This design was run with modified .lib files in place of the original ASAP7 PDK's. Gate delays, capacitances and power were changed (see the excerpt below), so these are not the results of the original ASAP7. The PDK's .lef, .gds and wire RC files are unchanged.

`src/rtl/nd_4to1_rr_pkg.sv`:
```
// rtl/nd_4to1_rr_pkg.sv - shared sizes, types and helpers for the 4-to-1 round-robin merger
//
// Purpose: default message geometry, requester count, init/run state type and the
//          round-robin pointer advance used by the merger and its channel interface.
// Ports:   none (package).

package nd_4to1_rr_pkg;

    localparam int NS_MESSAGE_FIFO_SIZE = 4;
    localparam int NS_ADDRESS_SIZE      = 8;
    localparam int NS_DATA_SIZE         = 16;
    localparam int NS_NUM_RCV           = 4;

    typedef enum logic {
        ST_INIT = 1'b0,
        ST_RUN  = 1'b1
    } state_t;

    // Next pointer after a grant: the requester just served drops to lowest priority.
    function automatic logic [1:0] rr_next(input logic [1:0] idx);
        return idx + 2'd1;
    endfunction

endpackage

```
`src/rtl/nd_4to1_rr_if.sv`:
```
// rtl/nd_4to1_rr_if.sv - channel bundle between four producers, the merger and one consumer
//
// Purpose: groups the outgoing snd0 channel, the four incoming rcvK channels and ready.
// Ports (modports):
//   slave  - the merger: drives ready, snd0_src/dst/dat/req, rcv_ack; reads snd0_ack, rcv_*.
//   master - the surrounding producers/consumer: the mirror image of slave.

interface nd_4to1_rr_if
    import nd_4to1_rr_pkg::*;
#(
    parameter int ASZ = NS_ADDRESS_SIZE,
    parameter int DSZ = NS_DATA_SIZE
) ();

    logic                                 ready;

    logic [ASZ-1:0]                       snd0_src;
    logic [ASZ-1:0]                       snd0_dst;
    logic [DSZ-1:0]                       snd0_dat;
    logic                                 snd0_req;
    logic                                 snd0_ack;

    logic [NS_NUM_RCV-1:0][ASZ-1:0]       rcv_src;
    logic [NS_NUM_RCV-1:0][ASZ-1:0]       rcv_dst;
    logic [NS_NUM_RCV-1:0][DSZ-1:0]       rcv_dat;
    logic [NS_NUM_RCV-1:0]                rcv_req;
    logic [NS_NUM_RCV-1:0]                rcv_ack;

    modport slave (
        output ready,
        output snd0_src, snd0_dst, snd0_dat, snd0_req,
        input  snd0_ack,
        input  rcv_src, rcv_dst, rcv_dat, rcv_req,
        output rcv_ack
    );

    modport master (
        input  ready,
        input  snd0_src, snd0_dst, snd0_dat, snd0_req,
        output snd0_ack,
        output rcv_src, rcv_dst, rcv_dat, rcv_req,
        input  rcv_ack
    );

endinterface

```
`src/rtl/nd_rr_pick4.sv`:
```
// rtl/nd_rr_pick4.sv - combinational 4-way round-robin pick
//
// Purpose: selects the first eligible requester scanning ptr, ptr+1, ... (mod 4).
// Ports:
//   elig_i       in   4  eligible requesters
//   ptr_i        in   2  highest-priority index
//   grant_vld_o  out  1  some requester is eligible
//   grant_idx_o  out  2  index of the chosen requester

module nd_rr_pick4
    import nd_4to1_rr_pkg::*;
(
    input  logic [NS_NUM_RCV-1:0] elig_i,
    input  logic [1:0]            ptr_i,
    output logic                  grant_vld_o,
    output logic [1:0]            grant_idx_o
);

    // Scan from the farthest offset back to ptr so the nearest eligible one wins.
    always_comb begin
        grant_vld_o = 1'b0;
        grant_idx_o = ptr_i;
        for (int i = NS_NUM_RCV - 1; i >= 0; i--) begin
            if (elig_i[ptr_i + 2'(i)]) begin
                grant_vld_o = 1'b1;
                grant_idx_o = ptr_i + 2'(i);
            end
        end
    end

endmodule

```
`src/rtl/nd_4to1_rr.sv`:
```
// rtl/nd_4to1_rr.sv - round-robin merger of four 4-phase channels through one message FIFO
//
// Purpose: grants at most one of four incoming req/ack channels per cycle (round robin),
//          buffers the message in an FSZ-deep FIFO and replays messages in grant order
//          on the single outgoing 4-phase channel.
// Ports:
//   i_clk   in   1  clock
//   reset   in   1  synchronous, active-high; only clears ready, the next edge initialises
//   bus     slave modport of nd_4to1_rr_if (ready, snd0_*, rcvK_*)

module nd_4to1_rr
    import nd_4to1_rr_pkg::*;
#(
    parameter int FSZ = NS_MESSAGE_FIFO_SIZE,
    parameter int ASZ = NS_ADDRESS_SIZE,
    parameter int DSZ = NS_DATA_SIZE
) (
    input  logic          i_clk,
    input  logic          reset,
    nd_4to1_rr_if.slave   bus
);

    localparam int AW = $clog2(FSZ);
    localparam int MW = 2 * ASZ + DSZ;

    logic [MW-1:0]         mem_q [FSZ];

    state_t                state_q, state_d;
    logic [AW-1:0]         head_q, head_d;
    logic [AW-1:0]         tail_q, tail_d;
    logic [AW:0]           count_q, count_d;
    logic [1:0]            ptr_q, ptr_d;
    logic [NS_NUM_RCV-1:0] ack_q, ack_d;
    logic                  snd_req_q, snd_req_d;
    logic [ASZ-1:0]        snd_src_q, snd_src_d;
    logic [ASZ-1:0]        snd_dst_q, snd_dst_d;
    logic [DSZ-1:0]        snd_dat_q, snd_dat_d;

    logic                  running;
    logic                  full;
    logic                  empty;
    logic [NS_NUM_RCV-1:0] elig;
    logic                  gnt_vld;
    logic [1:0]            gnt_idx;
    logic                  push;
    logic                  pop;
    logic [MW-1:0]         push_msg;
    logic [MW-1:0]         tail_msg;

    assign running  = (state_q == ST_RUN);
    assign full     = (count_q == (AW+1)'(FSZ));
    assign empty    = (count_q == '0);
    assign elig     = bus.rcv_req & ~ack_q;

    nd_rr_pick4 u_pick (
        .elig_i      (elig),
        .ptr_i       (ptr_q),
        .grant_vld_o (gnt_vld),
        .grant_idx_o (gnt_idx)
    );

    // Full is taken from the pre-edge count, so a same-cycle pop never frees a slot for a push.
    assign push     = running & gnt_vld & ~full;
    // A new load waits for the consumer to drop ack from the previous message.
    assign pop      = running & ~empty & ~snd_req_q & ~bus.snd0_ack;
    assign push_msg = {bus.rcv_src[gnt_idx], bus.rcv_dst[gnt_idx], bus.rcv_dat[gnt_idx]};
    assign tail_msg = mem_q[tail_q];

    always_comb begin
        state_d   = state_q;
        head_d    = head_q;
        tail_d    = tail_q;
        count_d   = count_q;
        ptr_d     = ptr_q;
        ack_d     = ack_q;
        snd_req_d = snd_req_q;
        snd_src_d = snd_src_q;
        snd_dst_d = snd_dst_q;
        snd_dat_d = snd_dat_q;

        if (!running) begin
            // Init cycle: everything cleared, no transfers.
            state_d   = ST_RUN;
            head_d    = '0;
            tail_d    = '0;
            count_d   = '0;
            ptr_d     = '0;
            ack_d     = '0;
            snd_req_d = 1'b0;
            snd_src_d = '0;
            snd_dst_d = '0;
            snd_dat_d = '0;
        end else begin
            for (int k = 0; k < NS_NUM_RCV; k++) begin
                if (!bus.rcv_req[k] && ack_q[k]) begin
                    ack_d[k] = 1'b0;
                end
            end

            // A granted input has ack low, so this never collides with the release above.
            if (push) begin
                ack_d[gnt_idx] = 1'b1;
                head_d         = head_q + 1'b1;
                ptr_d          = rr_next(gnt_idx);
            end

            if (pop) begin
                {snd_src_d, snd_dst_d, snd_dat_d} = tail_msg;
                snd_req_d = 1'b1;
                tail_d    = tail_q + 1'b1;
            end else if (snd_req_q && bus.snd0_ack) begin
                snd_req_d = 1'b0;
            end

            case ({push, pop})
                2'b10:   count_d = count_q + 1'b1;
                2'b01:   count_d = count_q - 1'b1;
                default: count_d = count_q;
            endcase
        end
    end

    // Reset only drops out of run state; the following edge performs the init.
    always_ff @(posedge i_clk) begin
        if (reset) begin
            state_q <= ST_INIT;
        end else begin
            state_q   <= state_d;
            head_q    <= head_d;
            tail_q    <= tail_d;
            count_q   <= count_d;
            ptr_q     <= ptr_d;
            ack_q     <= ack_d;
            snd_req_q <= snd_req_d;
            snd_src_q <= snd_src_d;
            snd_dst_q <= snd_dst_d;
            snd_dat_q <= snd_dat_d;
        end
    end

    always_ff @(posedge i_clk) begin
        if (!reset && push) begin
            mem_q[head_q] <= push_msg;
        end
    end

    assign bus.ready    = running;
    assign bus.snd0_src = snd_src_q;
    assign bus.snd0_dst = snd_dst_q;
    assign bus.snd0_dat = snd_dat_q;
    assign bus.snd0_req = snd_req_q;
    assign bus.rcv_ack  = ack_q;

endmodule

```
`src/flat_wrapper.sv`:
```
// flat-port wrapper written by rule: the top's interface ports become plain ports
module nd_4to1_rr_flat import nd_4to1_rr_pkg::*;
#(
    parameter int FSZ = NS_MESSAGE_FIFO_SIZE,
    parameter int ASZ = NS_ADDRESS_SIZE,
    parameter int DSZ = NS_DATA_SIZE
)
  (i_clk, reset, bus_ready, bus_snd0_src, bus_snd0_dst, bus_snd0_dat, bus_snd0_req, bus_snd0_ack, bus_rcv_src, bus_rcv_dst, bus_rcv_dat, bus_rcv_req, bus_rcv_ack);
  nd_4to1_rr_if #(.ASZ(ASZ), .DSZ(DSZ)) bus_i ();
  input  logic i_clk;
  input  logic reset;
  output wire logic [$bits(bus_i.ready)-1:0] bus_ready;
  output wire logic [$bits(bus_i.snd0_src)-1:0] bus_snd0_src;
  output wire logic [$bits(bus_i.snd0_dst)-1:0] bus_snd0_dst;
  output wire logic [$bits(bus_i.snd0_dat)-1:0] bus_snd0_dat;
  output wire logic [$bits(bus_i.snd0_req)-1:0] bus_snd0_req;
  input wire logic [$bits(bus_i.snd0_ack)-1:0] bus_snd0_ack;
  input wire logic [$bits(bus_i.rcv_src)-1:0] bus_rcv_src;
  input wire logic [$bits(bus_i.rcv_dst)-1:0] bus_rcv_dst;
  input wire logic [$bits(bus_i.rcv_dat)-1:0] bus_rcv_dat;
  input wire logic [$bits(bus_i.rcv_req)-1:0] bus_rcv_req;
  output wire logic [$bits(bus_i.rcv_ack)-1:0] bus_rcv_ack;
  assign bus_ready = bus_i.ready;
  assign bus_snd0_src = bus_i.snd0_src;
  assign bus_snd0_dst = bus_i.snd0_dst;
  assign bus_snd0_dat = bus_i.snd0_dat;
  assign bus_snd0_req = bus_i.snd0_req;
  assign bus_i.snd0_ack = bus_snd0_ack;
  assign bus_i.rcv_src = bus_rcv_src;
  assign bus_i.rcv_dst = bus_rcv_dst;
  assign bus_i.rcv_dat = bus_rcv_dat;
  assign bus_i.rcv_req = bus_rcv_req;
  assign bus_rcv_ack = bus_i.rcv_ack;
  nd_4to1_rr #(.FSZ(FSZ), .ASZ(ASZ), .DSZ(DSZ)) u_core (.i_clk(i_clk), .reset(reset), .bus(bus_i));
endmodule
```
`config.mk`:
```
export PLATFORM = asap7
export DESIGN_NAME = nd_4to1_rr_flat
export DESIGN_NICKNAME = d
export VERILOG_FILES = /design/src/rtl/nd_4to1_rr_pkg.sv /design/src/rtl/nd_4to1_rr_if.sv /design/src/rtl/nd_rr_pick4.sv /design/src/rtl/nd_4to1_rr.sv /design/src/flat_wrapper.sv
export SDC_FILE = /design/constraint.sdc
export NUM_CORES = 1
export LEC_CHECK = 0
export BUFFER_PORTS_ARGS = -buffer_cell BUFx2_ASAP7_75t_R
export CORE_MARGIN = 1.2
export CORE_UTILIZATION = 53
export CORNER = WC
export DETAILED_ROUTE_END_ITERATION = 10
export PLACE_DENSITY = 0.79
export SYNTH_ARGS = -nofsm -noshare
export SYNTH_HDL_FRONTEND = slang
export SYNTH_SLANG_ARGS = --single-unit
export WC_NLDM_LIB_FILES = /design/modified/asap7sc7p5t_AO_RVT_SS_nldm_211120.lib /design/modified/asap7sc7p5t_INVBUF_RVT_SS_nldm_220122.lib /design/modified/asap7sc7p5t_OA_RVT_SS_nldm_211120.lib /design/modified/asap7sc7p5t_SIMPLE_RVT_SS_nldm_211120.lib /design/modified/asap7sc7p5t_SEQ_RVT_SS_nldm_220123.lib
```
`constraint.sdc`:
```
# times in ps, capacitances in fF
create_clock -name i_clk -period 620 [get_ports i_clk]
set_input_delay 155 -clock i_clk [delete_from_list [all_inputs] [get_ports i_clk]]
set_output_delay 155 -clock i_clk [all_outputs]
set_load 1 [all_outputs]
```
`asap7_excerpts/config.mk`:
```
# From asap7/config.mk (excerpt)
# The design's config.mk overrides what is set with ?=.
export DONT_USE_CELLS          = *x1p*_ASAP7* *xp*_ASAP7*
export DONT_USE_CELLS          += SDF* ICG*
export PLACE_DENSITY ?= 0.60
export MIN_ROUTING_LAYER       ?= M2
export MIN_CLK_ROUTING_LAYER   ?= M4
export MAX_ROUTING_LAYER       ?= M7
```
`asap7_excerpts/tech.lef`:
```
# From asap7/lef/asap7_tech_1x_201209.lef (excerpt)
LAYER M1
  TYPE ROUTING ;
  DIRECTION VERTICAL ;
  PITCH 0.036 ;
  WIDTH 0.018 ;
END M1
LAYER M2
  TYPE ROUTING ;
  DIRECTION HORIZONTAL ;
  WIDTH 0.018 ;
  PITCH 0.045 0.036 ;
END M2
LAYER M3
  TYPE ROUTING ;
  DIRECTION VERTICAL ;
  PITCH 0.036 ;
  WIDTH 0.018 ;
END M3
LAYER M4
  TYPE ROUTING ;
  DIRECTION HORIZONTAL ;
  PITCH 0.048 ;
  WIDTH 0.024 ;
END M4
LAYER M5
  TYPE ROUTING ;
  DIRECTION VERTICAL ;
  PITCH 0.048 ;
  WIDTH 0.024 ;
END M5
LAYER M6
  TYPE ROUTING ;
  DIRECTION HORIZONTAL ;
  PITCH 0.064 ;
  WIDTH 0.032 ;
END M6
LAYER M7
  TYPE ROUTING ;
  DIRECTION VERTICAL ;
  PITCH 0.064 ;
  WIDTH 0.032 ;
  TYPE ROUTING ;
  DIRECTION VERTICAL ;
END M7
# From asap7/lef/asap7sc7p5t_28_R_1x_220121a.lef (excerpt)
SITE asap7sc7p5t
  CLASS CORE ;
  SIZE 0.054 BY 0.270 ;
END asap7sc7p5t
```
`asap7_excerpts/setRC.tcl`:
```
# From asap7/setRC.tcl (excerpt)
# Resistance in kohm and capacitance in fF, per um of wire. Final timing uses extracted values instead.
set_layer_rc -layer M2 -resistance 4.62311E-02 -capacitance 1.84542E-01
set_layer_rc -layer M3 -resistance 3.63251E-02 -capacitance 1.53955E-01
set_layer_rc -layer M4 -resistance 2.03083E-02 -capacitance 1.89434E-01
set_layer_rc -layer M5 -resistance 1.93005E-02 -capacitance 1.71593E-01
set_layer_rc -layer M6 -resistance 1.18619E-02 -capacitance 1.76146E-01
set_layer_rc -layer M7 -resistance 1.25311E-02 -capacitance 1.47030E-01
set_wire_rc -signal -resistance 3.23151E-02 -capacitance 1.73323E-01
set_wire_rc -clock -resistance 5.13971E-02 -capacitance 1.44549E-01
```
`asap7_excerpts/modified/cells.lib`:
```
/* modified .lib (not the original values) */
/* Excerpt of the modified library that the flow read. Cells: for some kinds of gate, the type with
   the most instances after synthesis. Some cells of the worst setup path after layout are included.
   Some of that path's arcs have their delay table, with only the index points near the path's slews
   and loads. Where several tables fit an arc's edges, the slowest sets its delay; tables that set
   no delay on this path are left out. Further tables are examples, with their first few index
   points only. Units and nominal conditions, the same in each file, are given once. Everything else
   is left out. */
/* /design/modified/asap7sc7p5t_AO_RVT_SS_nldm_211120.lib (modified) */
library (asap7sc7p5t_AO_RVT_SS_nldm_211120) {
  delay_model : table_lookup;
  capacitive_load_unit (1,ff);
  leakage_power_unit : "1pW";
  time_unit : "1ps";
  voltage_unit : "1V";
  input_threshold_pct_fall : 50;
  input_threshold_pct_rise : 50;
  nom_voltage : 0.63;
  output_threshold_pct_fall : 50;
  output_threshold_pct_rise : 50;
  slew_lower_threshold_pct_fall : 10;
  slew_lower_threshold_pct_rise : 10;
  slew_upper_threshold_pct_fall : 90;
  slew_upper_threshold_pct_rise : 90;
  lu_table_template (delay_template_7x7_x1) {
    variable_1 : input_net_transition;
    variable_2 : total_output_net_capacitance;
  }
  power_lut_template (power_template_7x7_x1) {
    variable_1 : input_transition_time;
    variable_2 : total_output_net_capacitance;
  }
  cell (AO21x1_ASAP7_75t_R) {
    area : 0.08748;
    pin (Y) {
      direction : output;
      function : "(A1 * A2) + (B)";
      timing () {
        related_pin : "B";
        timing_sense : positive_unate;
        timing_type : combinational;
        when : "(!A1 * A2)";
        cell_fall (delay_template_7x7_x1) {
          index_1 ("20, 40");
          index_2 ("1.44, 2.88, 5.76, 11.52");
          values ( \
            "41.5105, 49.841, 65.0596, 94.5512", \
            "46.455, 54.8121, 70.0456, 99.5385" \
          );
        }
      }
    }
    pin (A1) {
      direction : input;
      capacitance : 0.45791;
    }
    pin (A2) {
      direction : input;
      capacitance : 0.470144;
    }
    pin (B) {
      direction : input;
      capacitance : 0.470935;
    }
  }
  cell (AOI21x1_ASAP7_75t_R) {
    area : 0.11664;
    leakage_power () {
      value : 1591.72;
    }
    pin (Y) {
      direction : output;
      function : "(!A1 * !B) + (!A2 * !B)";
      internal_power () {
        related_pin : "B";
        when : "(!A1 * !A2)";
        rise_power (power_template_7x7_x1) {
          index_1 ("5, 10");
          index_2 ("0.36, 0.72");
          values ( \
            "0.311011, 0.314819", \
            "0.305651, 0.30767" \
          );
        }
      }
    }
    pin (A1) {
      direction : input;
      capacitance : 0.916211;
    }
    pin (A2) {
      direction : input;
      capacitance : 0.787963;
    }
    pin (B) {
      direction : input;
      capacitance : 0.949051;
    }
  }
}
/* /design/modified/asap7sc7p5t_INVBUF_RVT_SS_nldm_220122.lib (modified) */
library (asap7sc7p5t_INVBUF_RVT_SS_nldm_211120) {
  lu_table_template (delay_template_7x7_x1) {
    variable_1 : input_net_transition;
    variable_2 : total_output_net_capacitance;
  }
  cell (BUFx2_ASAP7_75t_R) {
    area : 0.0729;
    leakage_power () {
      value : 1282.41;
    }
    pin (Y) {
      direction : output;
      function : "A";
    }
    pin (A) {
      direction : input;
      capacitance : 0.379875;
    }
  }
  cell (BUFx6f_ASAP7_75t_R) {
    area : 0.1458;
    pin (Y) {
      direction : output;
      function : "A";
      timing () {
        related_pin : "A";
        timing_sense : positive_unate;
        timing_type : combinational;
        cell_fall (delay_template_7x7_x1) {
          index_1 ("20, 40");
          index_2 ("11.52, 23.04");
          values ( \
            "51.8382, 65.5316", \
            "61.2557, 74.9002" \
          );
        }
      }
    }
    pin (A) {
      direction : input;
      capacitance : 0.83943;
    }
  }
  cell (INVx1_ASAP7_75t_R) {
    area : 0.04374;
    leakage_power () {
      value : 799.089;
    }
    pin (Y) {
      direction : output;
      function : "!A";
      timing () {
        related_pin : "A";
        timing_sense : negative_unate;
        timing_type : combinational;
        cell_rise (delay_template_7x7_x1) {
          index_1 ("5, 10");
          index_2 ("0.72, 1.44, 2.88");
          values ( \
            "8.34627, 12.2836, 20.0581", \
            "9.83262, 13.7971, 21.5805" \
          );
        }
      }
    }
    pin (A) {
      direction : input;
      capacitance : 0.503526;
    }
  }
}
/* /design/modified/asap7sc7p5t_OA_RVT_SS_nldm_211120.lib (modified) */
library (asap7sc7p5t_OA_RVT_SS_nldm_211120) {
  lu_table_template (delay_template_7x7_x1) {
    variable_1 : input_net_transition;
    variable_2 : total_output_net_capacitance;
  }
  cell (OA211x2_ASAP7_75t_R) {
    area : 0.11664;
    pin (Y) {
      direction : output;
      function : "(A1 * B * C) + (A2 * B * C)";
      timing () {
        related_pin : "A1";
        timing_sense : positive_unate;
        timing_type : combinational;
        cell_fall (delay_template_7x7_x1) {
          index_1 ("40, 80, 160");
          index_2 ("1.44, 2.88, 5.76");
          values ( \
            "57.455, 63.6184, 73.4181", \
            "66.6255, 72.8481, 82.6995", \
            "80.5206, 87.1401, 97.5008" \
          );
        }
      }
    }
    pin (A1) {
      direction : input;
      capacitance : 0.339388;
    }
    pin (A2) {
      direction : input;
      capacitance : 0.361052;
    }
    pin (B) {
      direction : input;
      capacitance : 0.273706;
    }
    pin (C) {
      direction : input;
      capacitance : 0.281367;
    }
  }
  cell (OA21x2_ASAP7_75t_R) {
    area : 0.10206;
    leakage_power () {
      value : 2570.55;
    }
    pin (Y) {
      direction : output;
      function : "(A1 * B) + (A2 * B)";
    }
    pin (A1) {
      direction : input;
      capacitance : 0.384754;
    }
    pin (A2) {
      direction : input;
      capacitance : 0.407193;
    }
    pin (B) {
      direction : input;
      capacitance : 0.398706;
    }
  }
}
/* /design/modified/asap7sc7p5t_SIMPLE_RVT_SS_nldm_211120.lib (modified) */
library (asap7sc7p5t_SIMPLE_RVT_SS_nldm_211120) {
  lu_table_template (delay_template_7x7_x1) {
    variable_1 : input_net_transition;
    variable_2 : total_output_net_capacitance;
  }
  power_lut_template (power_template_7x7_x1) {
    variable_1 : input_transition_time;
    variable_2 : total_output_net_capacitance;
  }
  cell (AND2x2_ASAP7_75t_R) {
    area : 0.08748;
    leakage_power () {
      value : 1784.18;
    }
    pin (Y) {
      direction : output;
      function : "(A * B)";
      timing () {
        related_pin : "A";
        timing_sense : positive_unate;
        timing_type : combinational;
        cell_fall (delay_template_7x7_x1) {
          index_1 ("20, 40, 80, 160");
          index_2 ("1.44, 2.88");
          values ( \
            "45.3746, 51.5516", \
            "55.0048, 61.1588", \
            "70.7723, 77.2314", \
            "91.9759, 99.0662" \
          );
        }
      }
      internal_power () {
        related_pin : "B";
        rise_power (power_template_7x7_x1) {
          index_1 ("5, 10");
          index_2 ("1.44, 2.88, 5.76");
          values ( \
            "0.149956, 0.15649, 0.162293", \
            "0.148122, 0.154223, 0.160185" \
          );
        }
      }
    }
    pin (A) {
      direction : input;
      capacitance : 0.443021;
    }
    pin (B) {
      direction : input;
      capacitance : 0.485484;
    }
  }
  cell (NAND3x1_ASAP7_75t_R) {
    area : 0.16038;
    leakage_power () {
      value : 809.512;
    }
    pin (Y) {
      direction : output;
      function : "(!A) + (!B) + (!C)";
      timing () {
        related_pin : "A";
        timing_sense : negative_unate;
        timing_type : combinational;
        cell_rise (delay_template_7x7_x1) {
          index_1 ("5, 10, 20");
          index_2 ("0.72, 1.44");
          values ( \
            "18.7018, 25.3685", \
            "20.6244, 27.1773", \
            "25.1484, 31.565" \
          );
        }
      }
    }
    pin (A) {
      direction : input;
      capacitance : 0.940134;
    }
    pin (B) {
      direction : input;
      capacitance : 0.913466;
    }
    pin (C) {
      direction : input;
      capacitance : 0.873038;
    }
  }
  cell (NOR2x1_ASAP7_75t_R) {
    area : 0.08748;
    leakage_power () {
      value : 1244.33;
    }
    pin (Y) {
      direction : output;
      function : "(!A * !B)";
      timing () {
        related_pin : "A";
        timing_sense : negative_unate;
        timing_type : combinational;
        cell_rise (delay_template_7x7_x1) {
          index_1 ("5, 10");
          index_2 ("0.72, 1.44, 2.88");
          values ( \
            "12.5502, 16.7353, 25.0142", \
            "14.0191, 18.2353, 26.5481" \
          );
        }
      }
    }
    pin (A) {
      direction : input;
      capacitance : 0.73336;
    }
    pin (B) {
      direction : input;
      capacitance : 0.74541;
    }
  }
  cell (OR2x2_ASAP7_75t_R) {
    area : 0.08748;
    leakage_power () {
      value : 1349.9;
    }
    pin (Y) {
      direction : output;
      function : "(A) + (B)";
    }
    pin (A) {
      direction : input;
      capacitance : 0.477764;
    }
    pin (B) {
      direction : input;
      capacitance : 0.491689;
    }
  }
  cell (OR4x1_ASAP7_75t_R) {
    area : 0.10206;
    pin (Y) {
      direction : output;
      function : "(A) + (B) + (C) + (D)";
      timing () {
        related_pin : "B";
        timing_sense : positive_unate;
        timing_type : combinational;
        cell_fall (delay_template_7x7_x1) {
          index_1 ("20, 40");
          index_2 ("0.72, 1.44");
          values ( \
            "67.4953, 75.0844", \
            "72.2956, 79.8701" \
          );
        }
      }
    }
    pin (A) {
      direction : input;
      capacitance : 0.559528;
    }
    pin (B) {
      direction : input;
      capacitance : 0.514979;
    }
    pin (C) {
      direction : input;
      capacitance : 0.510912;
    }
    pin (D) {
      direction : input;
      capacitance : 0.530195;
    }
  }
  cell (XNOR2x2_ASAP7_75t_R) {
    area : 0.16038;
    leakage_power () {
      value : 3476.76;
    }
    pin (Y) {
      direction : output;
      function : "(A * B) + (!A * !B)";
      timing () {
        related_pin : "A";
        timing_sense : positive_unate;
        timing_type : combinational;
        when : "B";
        cell_rise (delay_template_7x7_x1) {
          index_1 ("5, 10");
          index_2 ("1.44, 2.88, 5.76");
          values ( \
            "41.2492, 48.8617, 62.0148", \
            "42.961, 50.5763, 63.7307" \
          );
        }
      }
    }
    pin (A) {
      direction : input;
      capacitance : 0.703709;
    }
    pin (B) {
      direction : input;
      capacitance : 0.669857;
    }
  }
}
/* /design/modified/asap7sc7p5t_SEQ_RVT_SS_nldm_220123.lib (modified) */
library (asap7sc7p5t_SEQ_RVT_SS_nldm_220123) {
  lu_table_template (delay_template_7x7) {
    variable_1 : input_net_transition;
    variable_2 : total_output_net_capacitance;
  }
  power_lut_template (passive_power_template_7x1) {
    variable_1 : input_transition_time;
  }
  cell (DFFHQNx1_ASAP7_75t_R) {
    area : 0.2916;
    leakage_power () {
      value : 2738.97;
    }
    pin (QN) {
      direction : output;
      function : "IQN";
      timing () {
        related_pin : "CLK";
        timing_sense : non_unate;
        timing_type : rising_edge;
        cell_fall (delay_template_7x7) {
          index_1 ("20, 40");
          index_2 ("1.44, 2.88, 5.76, 11.52");
          values ( \
            "82.6789, 95.7604, 114.813, 145.952", \
            "89.5065, 102.591, 121.647, 152.842" \
          );
        }
      }
    }
    pin (CLK) {
      direction : input;
      capacitance : 0.334978;
      internal_power () {
        when : "(!D * !QN)";
        fall_power (passive_power_template_7x1) {
          index_1 ("5, 10, 20");
          values ( \
            "0.62731, 0.624387, 0.618692" \
          );
        }
      }
    }
    pin (D) {
      direction : input;
      capacitance : 0.393545;
    }
    ff (IQN,IQNN) {
      clocked_on : "CLK";
      next_state : "!D";
    }
  }
}
```
# results with the modified .lib
**The excerpt's cells in the synthesized netlist**

Instances and area:

| cell type | count | area (um^2) |
|---|---|---|
| AND2x2 | 234 | 20.470 |
| DFFHQNx1 | 175 | 51.030 |
| AOI21x1 | 130 | 15.163 |
| AO21x1 | 110 | 9.623 |
| INVx1 | 94 | 4.112 |
| BUFx2 | 69 | 5.030 |
| OR2x2 | 38 | 3.324 |
| OA21x2 | 37 | 3.776 |
| OA211x2 | 21 | 2.449 |
| NAND3x1 | 20 | 3.208 |
| BUFx6f | 6 | 0.875 |
| NOR2x1 | 5 | 0.437 |
| XNOR2x2 | 3 | 0.481 |
| OR4x1 | 3 | 0.306 |
| types not in the excerpt (26) | 191 | 24.873 |
| all cells | 1,136 | 145.158 |

**Slew, load and delay along the final worst setup path**

Loads are pin plus wire capacitance. Wire resistance can move a delay away from a plain table lookup.

- Path type: flip-flop to flip-flop
- Clock arrival at the launching flip-flop: 161.6 ps

Arcs:

| cell type | timing arc | transitions | wire delay to the input (ps) | slew at the input (ps) | fanout | load capacitance (fF) | arc delay (ps) | arrival at the output (ps) |
|---|---|---|---|---|---|---|---|---|
| DFFHQNx1 | CLK -> QN | rise -> fall | 0.0 | 34.1 | 7 | 5.16 | 115.4 | 277.1 |
| AND2x2 | A -> Y | fall -> fall | 0.3 | 79.0 | 3 | 2.00 | 72.8 | 350.2 |
| OR4x1 | B -> Y | fall -> fall | 0.1 | 26.5 | 2 | 1.37 | 75.8 | 426.2 |
| AND2x2 | A -> Y | fall -> fall | 0.1 | 35.1 | 2 | 1.04 | 50.9 | 477.3 |
| AND4x2 | B -> Y | fall -> fall | 0.0 | 17.6 | 3 | 2.58 | 43.5 | 520.8 |
| BUFx6f | A -> Y | fall -> fall | 0.1 | 25.9 | 23 | 14.35 | 55.6 | 576.6 |
| OA211x2 | A1 -> Y | fall -> fall | 3.3 | 47.8 | 1 | 0.57 | 55.5 | 635.3 |
| AO21x1 | B -> Y | fall -> fall | 0.0 | 20.1 | 4 | 5.18 | 61.2 | 696.6 |
| AOI21x1 | A2 -> Y | fall -> rise | 1.6 | 65.3 | 1 | 0.55 | 26.0 | 724.1 |

- Data arrival time: 724.2 ps
- Data required time: 755.2 ps
- Slack: 31.1 ps

# results with the modified .lib
==> reports/qor.txt <==
status = completed
first-pass GRT wire length = 5000 µm
Routability Congestion = 0.560
Worst setup SP type = register
drt initial violations = 198
post-detail-place hpwl = 2370 µm
H-tree levels = 4
diode count = 0
Worst Hold Class = in2reg
routed wl M3 = 1470 µm
synth top area cells = DFFHQNx1 (35%), AND2x2 (14%), AOI21x1 (10%), AO21x1 (6.6%), BUFx2 (3.5%)
Post-Syn Area per Cell = 0.128 µm²
Pwr per Cell Area = 12300 nW/µm²
post-place setup slack = -37.5 ps
arrival time at the worst endpoint = 724 ps
WL final = 3130 µm
row cnt = 60
fmax = 1700 MHz
DRC Markers = 0
area leader, netlist = DFFHQNx1
Synth top area share = 35.2%
port buffer count = 172
Vias = 10439
final instance area = 169 µm²
Synth Warn # = 1
later-pin clock latency in the skew report = 162 ps
number of nets at the end of the flow = 1425
Post-Syn Area = 145 µm²
Core Area = 267 µm²
hold_ws = 45.5 ps
M2 Wirelength = 1230 µm
Die Height = 18.9 µm
setup bufs post-CTS = 0
Synth-to-Final Area Change = 16.6%
Synth Net Count = 1271
CTS buffer count = 17
# fillers = 1357
M4 WL = 352 µm
r2r startpoint = u_core.bus.rcv_ack[3]$_SDFFCE_PN0N_
Power Total = 2.09 mW
Finish-stage setup viols = 0
Worst slew margin = 51.1%
register area share after synthesis = 35.2%
CTS tree = built
grt total ovfl = 0
skew final = 10.8 ps
flops & latches, synth = 175
vias per cell = 7.34
layout cell share with drive strength beyond 1 = 50.1%
IO Pins = 173
Main synth FF type = DFFHQNx1
Starting Density = 54.4%
unrepaired setup endpoints after global routing = no
Synth Instances = 1136
post-synthesis adder-cell area fraction = 0%
Die ar. = 359 µm²
Total GRT Usage = 10.5%
CTS Root Cell = BUFx4
simple-gate share of the synthesized area = 21.5%
CTS Sinks = 175
largest family of logic cells by synthesized area = compound AO/OA/AOI/OAI gates
TNS Setup = 0 ps
largest net degree at the start of global routing = 34
maximum VDD drop = 4.43 mV
post-synthesis compound-gate area fraction = 34.3%
wire length per cell = 2.20 µm
Final Hold Fails = 0
xor and xnor area share after synthesis = 0.331%
fin crit share = 95.0%
antenna viol nets, final = 0
Post-CTS Resized = 0
leak pwr = 1760 nW
endpoint class of the critical path = register
Cell variety after synth = 40
Die W = 18.9 µm
crit path capture = u_core.mem_q[1][0]$_DFFE_PP_
CP startpoint = u_core.bus.rcv_ack[3]$_SDFFCE_PN0N_
DRT Pass-1 Iters = 4
clk slew on worst S/H paths = 34 ps
worst path required time = 755 ps
R2R Path End = u_core.mem_q[1][0]$_DFFE_PP_
Final WS setup = 31.1 ps
fin. max-slew vios = 0
R2R depth = 8
count leader, synth = AND2x2
Bufs on Longest Clock Path = 2
Worst Tran Pin Value = 156 ps
Worst Path Max Fanout = 23
number of max-cap violations = 0
Synth async-reset ratio = 0%
cts hold-fix bufs = 0
Crit Path Class = reg2reg
flop-to-flop setup slack = 31 ps
min cycle time layout = 589 ps
Placed Area = 162 µm²
vias in the first global route = 9757
commonest cells in the netlist = AND2x2 (234), DFFHQNx1 (175), AOI21x1 (130)
==> kinds of logic (layout without fill, tap and decap cells) <==
logic type             after synthesis  in the layout
AO/OA/AOI/OAI                      429            429
buffers and inverters              193            360
AND/OR/NAND/NOR                    336            336
flip-flops                         175            175
XOR/XNOR                             3              3
==> through the flow <==
step                      util (%)  instances
after global placement        60.7       1391
after global routing          63.5       1423
after detailed placement      60.7       1391
after floorplan                  -       1136
final                         63.5       1423
after CTS                     63.5       1423
==> layout by cell type, fill, tap and decap left out, types with 33 or more instances in the layout <==
cell | netlist | layout
DFFHQNx1 | 175 | 174
AOI21x1 | 130 | 130
BUFx6f | 6 | 62
OAI22x1 | 33 | 33
AND2x2 | 234 | 234
OA21x2 | 37 | 37
AO21x1 | 110 | 109
BUFx2 | 69 | 172
AOI22x1 | 34 | 34
OR2x2 | 38 | 38
INVx1 | 94 | 93
==> state kept, by name, summed over array words and instances (netlist names) <==
register / cells
u_core.bus.rcv_ack: 4
u_core.bus.snd0_dst: 8
u_core.mem_q: 128
u_core.bus.snd0_src: 8
u_core.bus.snd0_req: 1
u_core.head_q: 2
u_core.count_q: 3
u_core.bus.ready: 1
u_core.ptr_q: 2
u_core.tail_q: 2
u_core.bus.snd0_dat: 16
==> area by class of cell <==
| type | instances | area (µm²) | share of cell area (%) |
|---|---|---|---|
| multi-input cells | 768 | 81.6 | 48.2 |
| repair buffers | 234 | 21.6 | 12.7 |
| clock buffers | 23 | 5.67 | 3.35 |
| inverters | 94 | 4.13 | 2.44 |
| clock inverters | 9 | 1.76 | 1.04 |
| flip-flops and latches | 175 | 51.0 | 30.1 |
| well taps | 120 | 3.50 | 2.07 |
==> worst min path at each step <==
stage / start / depth (start not counted) / end / slack (ps)
after floorplan: u_core.bus.snd0_src[4]$_SDFFCE_PN0P_ / 1 / u_core.bus.snd0_src[4]$_SDFFCE_PN0P_ / 71
after global placement: u_core.bus.snd0_src[1]$_SDFFCE_PN0P_ / 1 / u_core.bus.snd0_src[1]$_SDFFCE_PN0P_ / 73
after detailed placement: u_core.bus.snd0_src[4]$_SDFFCE_PN0P_ / 1 / u_core.bus.snd0_src[4]$_SDFFCE_PN0P_ / 73
after CTS: bus_snd0_ack / 3 / u_core.bus.snd0_req$_SDFFCE_PN0P_ / 42
after global routing: bus_snd0_ack / 3 / u_core.bus.snd0_req$_SDFFCE_PN0P_ / 38
final: bus_snd0_ack / 3 / u_core.bus.snd0_req$_SDFFCE_PN0P_ / 46
==> report_power, final <==
group	switching, mW	internal [mW]
combinational	0.399	0.634
sequential	0.0600	0.666
clock	0.0870	0.239
==> worst max-delay path: stages, from the launching register on <==
cell and delay, ps:
DFFHQNx1 115, AND2x2 73, OR4x1 76, AND2x2 51, AND4x2 44, BUFx6f 56
OA211x2 56, AO21x1 61, AOI21x1 26
==> layer usage <==
layer | vias to the layer above | part of all wire [%] | global-route usage, %
M3 | 620 | 47 | 20.4
M1 | 4156 | - | -
M4 | 97 | 11 | 3.92
M7 | - | 0 | 0
M5 | 0 | 2.6 | 2.21
M2 | 5566 | 39 | 24.8
M6 | 0 | 0 | 0
Power figures use the tool's default switching activity.
